--- src/rtl/low_power_ifft_if.sv ---
// Streaming bus for low_power_ifft: serial complex spectrum in, serial time samples out.
// The master modport drives the spectrum; the slave modport is the IFFT itself.
interface low_power_ifft_if #(
  parameter int width = 9
) ();
  logic                    vld_in;
  logic signed [width-1:0] in_r;
  logic signed [width-1:0] in_i;
  logic                    ready;
  logic signed [width-1:0] out_r;
  logic signed [width-1:0] out_i;
  logic                    vld_out;

  modport master (
    output vld_in, in_r, in_i,
    input  ready, out_r, out_i, vld_out
  );

  modport slave (
    input  vld_in, in_r, in_i,
    output ready, out_r, out_i, vld_out
  );
endinterface

--- src/rtl/low_power_ifft.sv ---
// Eight-point radix-2 DIT inverse FFT: bit-reversed load, three time-shared butterfly stages, serial output.
// Define LP_IFFT_SCALE_EN to scale results by 1/8 before saturation; otherwise outputs are the unnormalised 8x IDFT.
module low_power_ifft #(
  parameter int width = 9,
  parameter int FRAC  = 7
) (
  input  logic            clk,
  input  logic            rst,
  low_power_ifft_if.slave bus
);

  localparam int IW   = width + 4;
  localparam int PW   = 2 * IW;
  // round(0.70710678 * 2^FRAC), from a 16-bit fixed-point approximation of 1/sqrt(2)
  localparam int CW   = (46341 * (1 << FRAC) + 32768) / 65536;
  localparam int OMAX = (1 << (width - 1)) - 1;
  localparam int OMIN = -(1 << (width - 1));

  localparam logic [1:0] W_ONE = 2'd0;
  localparam logic [1:0] W_P45 = 2'd1;
  localparam logic [1:0] W_J   = 2'd2;
  localparam logic [1:0] W_M45 = 2'd3;

  typedef enum logic [2:0] {LOAD, STG0, STG1, STG2, OUT} state_t;
  typedef logic signed [IW-1:0] samp_t;

  state_t                  state_q, state_d;
  logic [2:0]              kCnt_q, kCnt_d;
  logic [2:0]              nCnt_q, nCnt_d;
  samp_t                   bR_q [8];
  samp_t                   bI_q [8];
  samp_t                   bR_d [8];
  samp_t                   bI_d [8];
  logic signed [width-1:0] outR_q, outR_d;
  logic signed [width-1:0] outI_q, outI_d;
  logic                    vldOut_q, vldOut_d;

  logic [1:0]              stg;
  logic [7:0]              cfg;
  logic [2*IW-1:0]         prod;
  samp_t                   twR, twI;

  function automatic logic [2:0] bitrev3(input logic [2:0] k);
    return {k[0], k[1], k[2]};
  endfunction

  // Packs {top index, bottom index, twiddle select} for butterfly m of stage s
  function automatic logic [7:0] pairCfg(input logic [1:0] s, input logic [1:0] m);
    logic [2:0] p, q;
    logic [1:0] w;
    case (s)
      2'd0: begin
        p = {m, 1'b0};
        q = {m, 1'b1};
        w = W_ONE;
      end
      2'd1: begin
        p = {m[0], 1'b0, m[1]};
        q = {m[0], 1'b1, m[1]};
        w = m[1] ? W_J : W_ONE;
      end
      default: begin
        p = {1'b0, m};
        q = {1'b1, m};
        w = m;
      end
    endcase
    return {p, q, w};
  endfunction

  // Conjugate twiddles: +-1 and +j are swap/negate only, the 45-degree ones floor the full product
  function automatic logic [2*IW-1:0] twMul(input samp_t br, input samp_t bi, input logic [1:0] sel);
    logic signed [PW-1:0] brx, bix, ck, pr, pi;
    samp_t tr, ti;
    brx = br;
    bix = bi;
    ck  = PW'(CW);
    tr  = br;
    ti  = bi;
    pr  = '0;
    pi  = '0;
    case (sel)
      W_ONE: ;
      W_J: begin
        tr = -bi;
        ti = br;
      end
      W_P45: begin
        pr = brx * ck - bix * ck;
        pi = brx * ck + bix * ck;
        tr = samp_t'(pr >>> FRAC);
        ti = samp_t'(pi >>> FRAC);
      end
      default: begin
        pr = -(brx * ck) - bix * ck;
        pi = brx * ck - bix * ck;
        tr = samp_t'(pr >>> FRAC);
        ti = samp_t'(pi >>> FRAC);
      end
    endcase
    return {tr, ti};
  endfunction

  function automatic logic signed [width-1:0] outStage(input samp_t v);
    samp_t s;
`ifdef LP_IFFT_SCALE_EN
    s = v >>> 3;
`else
    s = v;
`endif
    if (s > samp_t'(OMAX)) return width'(OMAX);
    if (s < samp_t'(OMIN)) return width'(OMIN);
    return s[width-1:0];
  endfunction

  always_ff @(posedge clk or posedge rst) begin
    if (rst) begin
      state_q  <= LOAD;
      kCnt_q   <= '0;
      nCnt_q   <= '0;
      bR_q     <= '{default: '0};
      bI_q     <= '{default: '0};
      outR_q   <= '0;
      outI_q   <= '0;
      vldOut_q <= 1'b0;
    end else begin
      state_q  <= state_d;
      kCnt_q   <= kCnt_d;
      nCnt_q   <= nCnt_d;
      bR_q     <= bR_d;
      bI_q     <= bI_d;
      outR_q   <= outR_d;
      outI_q   <= outI_d;
      vldOut_q <= vldOut_d;
    end
  end

  always_comb begin
    state_d  = state_q;
    kCnt_d   = kCnt_q;
    nCnt_d   = nCnt_q;
    bR_d     = bR_q;
    bI_d     = bI_q;
    outR_d   = outR_q;
    outI_d   = outI_q;
    vldOut_d = 1'b0;
    stg      = 2'd0;
    cfg      = '0;
    prod     = '0;
    twR      = '0;
    twI      = '0;

    case (state_q)
      LOAD: begin
        if (bus.vld_in) begin
          bR_d[bitrev3(kCnt_q)] = {{4{bus.in_r[width-1]}}, bus.in_r};
          bI_d[bitrev3(kCnt_q)] = {{4{bus.in_i[width-1]}}, bus.in_i};
          kCnt_d = kCnt_q + 3'd1;
          if (kCnt_q == 3'd7) state_d = STG0;
        end
      end
      STG0: begin
        stg     = 2'd0;
        state_d = STG1;
      end
      STG1: begin
        stg     = 2'd1;
        state_d = STG2;
      end
      STG2: begin
        stg     = 2'd2;
        state_d = OUT;
      end
      OUT: begin
        outR_d   = outStage(bR_q[nCnt_q]);
        outI_d   = outStage(bI_q[nCnt_q]);
        vldOut_d = 1'b1;
        nCnt_d   = nCnt_q + 3'd1;
        if (nCnt_q == 3'd7) state_d = LOAD;
      end
      default: state_d = LOAD;
    endcase

    if (state_q == STG0 || state_q == STG1 || state_q == STG2) begin
      for (int m = 0; m < 4; m++) begin
        cfg  = pairCfg(stg, m[1:0]);
        prod = twMul(bR_q[cfg[4:2]], bI_q[cfg[4:2]], cfg[1:0]);
        twR  = prod[2*IW-1:IW];
        twI  = prod[IW-1:0];
        bR_d[cfg[7:5]] = bR_q[cfg[7:5]] + twR;
        bI_d[cfg[7:5]] = bI_q[cfg[7:5]] + twI;
        bR_d[cfg[4:2]] = bR_q[cfg[7:5]] - twR;
        bI_d[cfg[4:2]] = bI_q[cfg[7:5]] - twI;
      end
    end
  end

  assign bus.ready   = (state_q == LOAD);
  assign bus.out_r   = outR_q;
  assign bus.out_i   = outI_q;
  assign bus.vld_out = vldOut_q;

endmodule

--- src/flat_wrapper.sv ---
// flat-port wrapper written by rule: the top's interface ports become plain ports
module low_power_ifft_flat 
#(
  parameter int width = 9,
  parameter int FRAC  = 7
)
  (clk, rst, bus_vld_in, bus_in_r, bus_in_i, bus_ready, bus_out_r, bus_out_i, bus_vld_out);
  low_power_ifft_if #(.width(width)) bus_i ();
  input  logic clk;
  input  logic rst;
  input wire logic [$bits(bus_i.vld_in)-1:0] bus_vld_in;
  input wire logic [$bits(bus_i.in_r)-1:0] bus_in_r;
  input wire logic [$bits(bus_i.in_i)-1:0] bus_in_i;
  output wire logic [$bits(bus_i.ready)-1:0] bus_ready;
  output wire logic [$bits(bus_i.out_r)-1:0] bus_out_r;
  output wire logic [$bits(bus_i.out_i)-1:0] bus_out_i;
  output wire logic [$bits(bus_i.vld_out)-1:0] bus_vld_out;
  assign bus_i.vld_in = bus_vld_in;
  assign bus_i.in_r = bus_in_r;
  assign bus_i.in_i = bus_in_i;
  assign bus_ready = bus_i.ready;
  assign bus_out_r = bus_i.out_r;
  assign bus_out_i = bus_i.out_i;
  assign bus_vld_out = bus_i.vld_out;
  low_power_ifft #(.width(width), .FRAC(FRAC)) u_core (.clk(clk), .rst(rst), .bus(bus_i));
endmodule
--- config.mk ---
export PLATFORM = asap7
export DESIGN_NAME = low_power_ifft_flat
export DESIGN_NICKNAME = d
export VERILOG_FILES = /design/src/rtl/low_power_ifft_if.sv /design/src/rtl/low_power_ifft.sv /design/src/flat_wrapper.sv
export SDC_FILE = /design/constraint.sdc
export NUM_CORES = 2
export LEC_CHECK = 0
export BUFFER_PORTS_ARGS = -buffer_cell BUFx4_ASAP7_75t_R
export CORE_UTILIZATION = 40
export CORNER = BC
export CTS_BUF_LIST = BUFx16f_ASAP7_75t_R
export CTS_CLUSTER_DIAMETER = 5
export CTS_CLUSTER_SIZE = 25
export DETAILED_ROUTE_END_ITERATION = 8
export PLACE_DENSITY = 0.53
export SYNTH_ARGS = -nofsm -noshare
export SYNTH_HDL_FRONTEND = slang
export SYNTH_SLANG_ARGS = --single-unit
export TNS_END_PERCENT = 10
--- constraint.sdc ---
# times in ps, capacitances in fF
create_clock -name clk -period 1290 [get_ports clk]
set_input_delay 129 -clock clk [delete_from_list [all_inputs] [get_ports clk]]
set_output_delay 129 -clock clk [all_outputs]
set_load 5 [all_outputs]
# After elaboration in Yosys (flattened, before gate mapping)
# Cells that the tools add are included.
word_totals:
  ff_bits: 236
  latchBits: 0
  ramBits: 0
  romBits: 0
  output_inout_bits: 20
  elab_cells: 296
  mem_count: 0
classes:
  add_sub_neg: 38
  multipliers: 8
  div: 0
  magnitude_cmp: 23
  n_eq_ne: 18
  shifts: 0
  n_mux: 157
  bitwise_logic: 10
  n_reduce_logical: 20
op_table:
  columns: ["cell", "n"]
  rows:
  - ["bitwise mux 104 bit", 18]
  - ["binary-select mux 13 bit (select 3 bit)", 18]
  - ["two-way mux 13 bit", 53]
  - ["two-way mux 104 bit", 6]
  - ["demux 13 bit (select 3 bit)", 9]
  - ["one-hot mux 13 bit (3 select lines)", 8]
  - ["multiplier 13 x 8 -> 20 bit (second input constant)", 8]
  - ["subtractor 20 bit", 8]
  - ["adder 13 bit", 8]
  - ["subtractor 13 bit", 8]
  - ["adder 20 bit", 4]
  - ["negation 20 bit", 4]
  - ["two-way mux 9 bit", 8]
  - ["negation 13 bit", 4]
  - ["greater-or-equal comparator 4 bit (second input constant)", 10]
  - ["NOT 3 -> 4 bit", 10]
  - ["less-than comparator 4 x 1 -> 1 bit (second input constant)", 9]
  - ["one-hot mux 3 bit (2 select lines)", 6]
  - ["two-way mux 3 bit", 11]
  - ["greater-than comparator 13 x 9 -> 1 bit (second input constant)", 2]
  - ["less-than comparator 13 x 9 -> 1 bit (second input constant)", 2]
  - ["one-hot mux 3 bit (5 select lines)", 1]
  - ["two-way mux 1 bit", 12]
  - ["equality test 2 x 1 -> 1 bit (second input constant)", 5]
  - ["other kinds (16)", 42]

# Logic depth before layout (Yosys ltp)
depth:
  word_depth: 24
  ltp_mapped: 49
  ltp_nobuf: 38

# Worst setup path before layout
# OpenSTA, ideal clock, no wires.
synth_timing:
  path_type: "register to register"
  startpoint: "register u_core.state_q[2]"
  endpoint: "register u_core.bR_q[90] in the netlist's numbering"
  setup_ps: 15.3
  t_arrival_ps: 1094.3
  required_ps: 1274.7
  path_slack_ps: 180.4
  stages_incl_launch_ff: 45
  path_buffers: 12
  cell_sequence: "DFFASRHQNx1 BUFx6f AND2x4 BUFx6f BUFx2 BUFx2 BUFx2 BUFx2 BUFx2 BUFx2 BUFx2 BUFx2 BUFx2 BUFx2 OA211x2 NOR2x1 OR2x2 FAx1 (+9 left out) MAJx2 FAx1 INVx1 OA211x2 AO221x1 AO32x1 OAI21x1 NAND2x1 OAI21x1 MAJx2 FAx1 OA21x2 AO21x1 OA211x2 AO221x1 AND3x1 OR3x1 AOI221x1"
synth_rtl:
  columns: ["item", "line", "text"]
  rows:
  - ["start, declared", "low_power_ifft.sv:27", "state_t state_q, state_d;"]
  - ["start signal, assigned", "low_power_ifft.sv:127", "state_q <= state_d;"]
  - ["end signal, assigned", "low_power_ifft.sv:130", "bR_q <= bR_d;"]
  - ["end, declared", "low_power_ifft.sv:30", "samp_t bR_q [8];"]

==> impl_metrics.yaml <==
run_status:
  outcome: "finished, final reports clean"
clock_network:
  cts-root-buf: "BUFx16f"
  clk_latency_ps: 73
  cts_buffers: 67
  holdBufCountCts: 0
  clkSinkCount: 236
  htreeDepth: 3
  cts_resized: 0
  clockBufferDepth: 3
  clkTransAtPathRegs_ps: 8
  cts_tree: "done"
  post-cts-setup-buffer-count: 0
synth:
  syn_avg_cell_area_um2: 0.1175
  synthFlopType: "DFFASRHQNx1"
  synth_area_leader_cell: "DFFASRHQNx1"
  postSynthCellCount: 5099
  synthArstFlopShare_pct: 100.0
  synth.distinct_cells: 54
  synth_area_um2: 599.1
  synth_top_area_share_pct: 14.93
  synth.area.top_cells: "DFFASRHQNx1 (15%), XNOR2x2 (8.5%), AO21x1 (8.3%)"
  ys_seq_area_share_pct: 14.93
  ys_seq_elements: 236
  yosysWarnings: 1
worst_hold_path:
  min-delay-path-class: "flip-flop to flip-flop"
critical_path:
  worst_path_max_delay_cell: "DFFASRHQNx1"
  crit_top_cell: "FAx1"
  path_buf_inv: 3
  crit_path_start: "u_core.state_q[2]"
  worstSetupPathType: "flip-flop to flip-flop"
  worstPathRequired_ps: 1340
  r2r_end: "u_core.bR_q[90]"
  crit_path_end: "u_core.bR_q[90]"
  regToRegSetupSlack_ps: 182
  reg2regPathDepth: 32
  endpoint_kind: "flip-flop"
  cp-start-kind: "flip-flop"
  crit_family: "compound AO/OA/AOI/OAI gates"
  cp_data_arrival_time_ps: 1158
  cp_max_fo: 66
  cp_num_cells: 32
  reg2reg_from: "u_core.state_q[2]"
  crit_path_max_incr_delay_ps: 87
run:
  drv_cap: 0
timing:
  fmaxAchievable_mhz: 902.6
  hold_viol: 0
  rsz0062_at_grt: "no"
  worst_pin_slew_ps: 251.0
  slew_viol_final: 0
  finClkSkew_ps: 10.32
  fin_crit_ps: 1108
  setup_viol: 0
  relSlewSlack_pct: 21.56
  fin_crit_sh_pct: 85.89
  finalSetupTns_ps: 0
placement:
  port_buffers: 40
  dp_hpwl_um: 14600
  place.gp.congestion: 0.6210
  place_inst: 5382
routing:
  wl_per_cell_um: 3.610
  num_vias: 50208
  viasPerCell: 9.120
  routed_wl_um: 19870
  dr.first_iter.drc_count: 1363
  dr.pass1.iters: 5
  drc: 0
  ant_nets: 0
grt:
  grtUsageTotal_pct: 14.01
  grt_pass1_vias: 41910
  grt_pass1_wl_um: 28010
  grt_remaining_overflow: 0
  grt_max_degree: 120
floorplan:
  core_region_area_um2: 1493
  die_area_um2: 1657
  pin_count: 41
  start_util_pct: 40.13
  die_x_um: 40.70
  num_rows: 143
  die_h_um: 40.70
finish:
  fin_nets: 5355
  fin_cells: 5505
  drive_gt1_share_pct: 36.95
  area_growth_pct: 4.563
  n_antenna_cell: 0
==> layout make-up <==
class / instances / area, µm²
Tap cell: 358 / 10.44
Sequential cell: 236 / 89.46
Fill cell: 7937 / 866.4
Timing Repair Buffer: 88 / 9.098
Tie cell: 236 / 10.32
Inverter: 604 / 26.61
Multi-Input combinational cell: 3861 / 453.6
Clock inverter: 52 / 4.491
Clock buffer: 70 / 22.45
==> placed cells by master, fill, tap and decap left out, drive strengths merged, types with 14 or more instances in the layout <==
| cell type | instances |
|---|---|
| INV | 653 |
| AO21 | 570 |
| NAND2 | 372 |
| AND2 | 359 |
| XNOR2 | 322 |
| OA211 | 295 |
| FA | 240 |
| DFFASRHQN | 236 |
| TIEHI | 236 |
| OA21 | 202 |
| NOR2 | 193 |
| BUF | 158 |
| MAJ | 153 |
| OR3 | 152 |
| XOR2 | 112 |
| OR2 | 108 |
| AND3 | 102 |
| AOI21 | 86 |
| OAI21 | 82 |
| AO221 | 70 |
| AO32 | 55 |
| AO222 | 46 |
| AND4 | 42 |
| AOI22 | 36 |
| OR4 | 33 |
| AOI211 | 27 |
| OAI22 | 26 |
| NOR3 | 24 |
| OA222 | 24 |
| AO22 | 23 |
| AO211 | 19 |
| AOI221 | 15 |
| NAND3 | 14 |
==> synthesized netlist by cell type (all sizes together) (26+ instances only) <==
master	number
OAI22	26
XOR2	112
AO221	70
AND2	359
FA	240
OAI21	82
AOI22	36
AOI211	27
AO32	55
OR4	33
INV	604
AOI21	86
OA21	202
AO21	570
AO222	46
AND3	102
DFFASRHQN	236
NAND2	372
BUF	397
OA211	295
OR2	108
XNOR2	322
NOR2	193
AND4	42
MAJ	153
OR3	152
==> flip-flops by register name, indices dropped and copies added (netlist names) <==
signal and flops:
u_core.bI_q 104, u_core.bR_q 104, u_core.bus.out_i 9, u_core.bus.out_r 9, u_core.bus.vld_out 1, u_core.kCnt_q 3
u_core.nCnt_q 3, u_core.state_q 3
==> kinds of logic after synthesis <==
group                    Yosys count  share of synthesized area (%)
other                              1                       0.007301
flip-flops                       236                          14.93
adder cells (fa/ha/maj)          393                          11.53
AND/OR/NAND/NOR                 1410                          21.36
XOR/XNOR                         434                          11.63
AO/OA/AOI/OAI                   1624                          31.17
buffers and inverters           1001                          9.372
==> metal layers <==
layer	wire (µm)	vias to the layer above	share of wire (%)	global-route usage [%]
M1	-	16852	-	-
M3	10200	3454	51	30.01
M6	10	0	0.050	0
M2	7295	29555	37	32.47
M4	1938	340	9.8	3.118
M5	431	7	2.2	2.195
M7	0	-	0	0
==> worst min-delay path by stage <==
stage,from,depth (start not counted),to,slack [ps]
after global placement,u_core.bus.out_r[5],1,u_core.bus.out_r[5],38
after detailed placement,u_core.bus.out_r[2],1,u_core.bus.out_r[2],39
after global routing,u_core.bus.out_i[7],1,u_core.bus.out_i[7],40
final,u_core.bus.out_r[2],1,u_core.bus.out_r[2],39
after CTS,u_core.bus.out_r[2],1,u_core.bus.out_r[2],39
after floorplan,u_core.bus.out_i[0],1,u_core.bus.out_i[0],37
==> worst reg2reg max path: cells and delay by family (launching register included) <==
family	cells	stage delay, ps
simple gates	8	208
compound gates	13	358
flops	1	87
xor+xnor	1	47
fa+ha+maj	7	283
buf+inv	3	107
==> through the flow <==
stage | hold WS [ps] | cell area [µm²] | utilization [%] | setup slack, ps
after floorplan | 37.25 | 609.4 | - | 180.4
after global placement | 38.42 | 599.2 | 40.14 | 221.4
after detailed placement | 38.53 | 599.2 | 40.14 | 208.2
after CTS | 38.75 | 626.1 | 41.94 | 202.4
after global routing | 40.42 | 626.5 | 41.96 | 156.0
final | 38.89 | 626.5 | 41.96 | 182.1
Power is left out: the tool's default activity adds up to more than one toggle a clock period on the data nets, which glitch-free logic cannot reach.
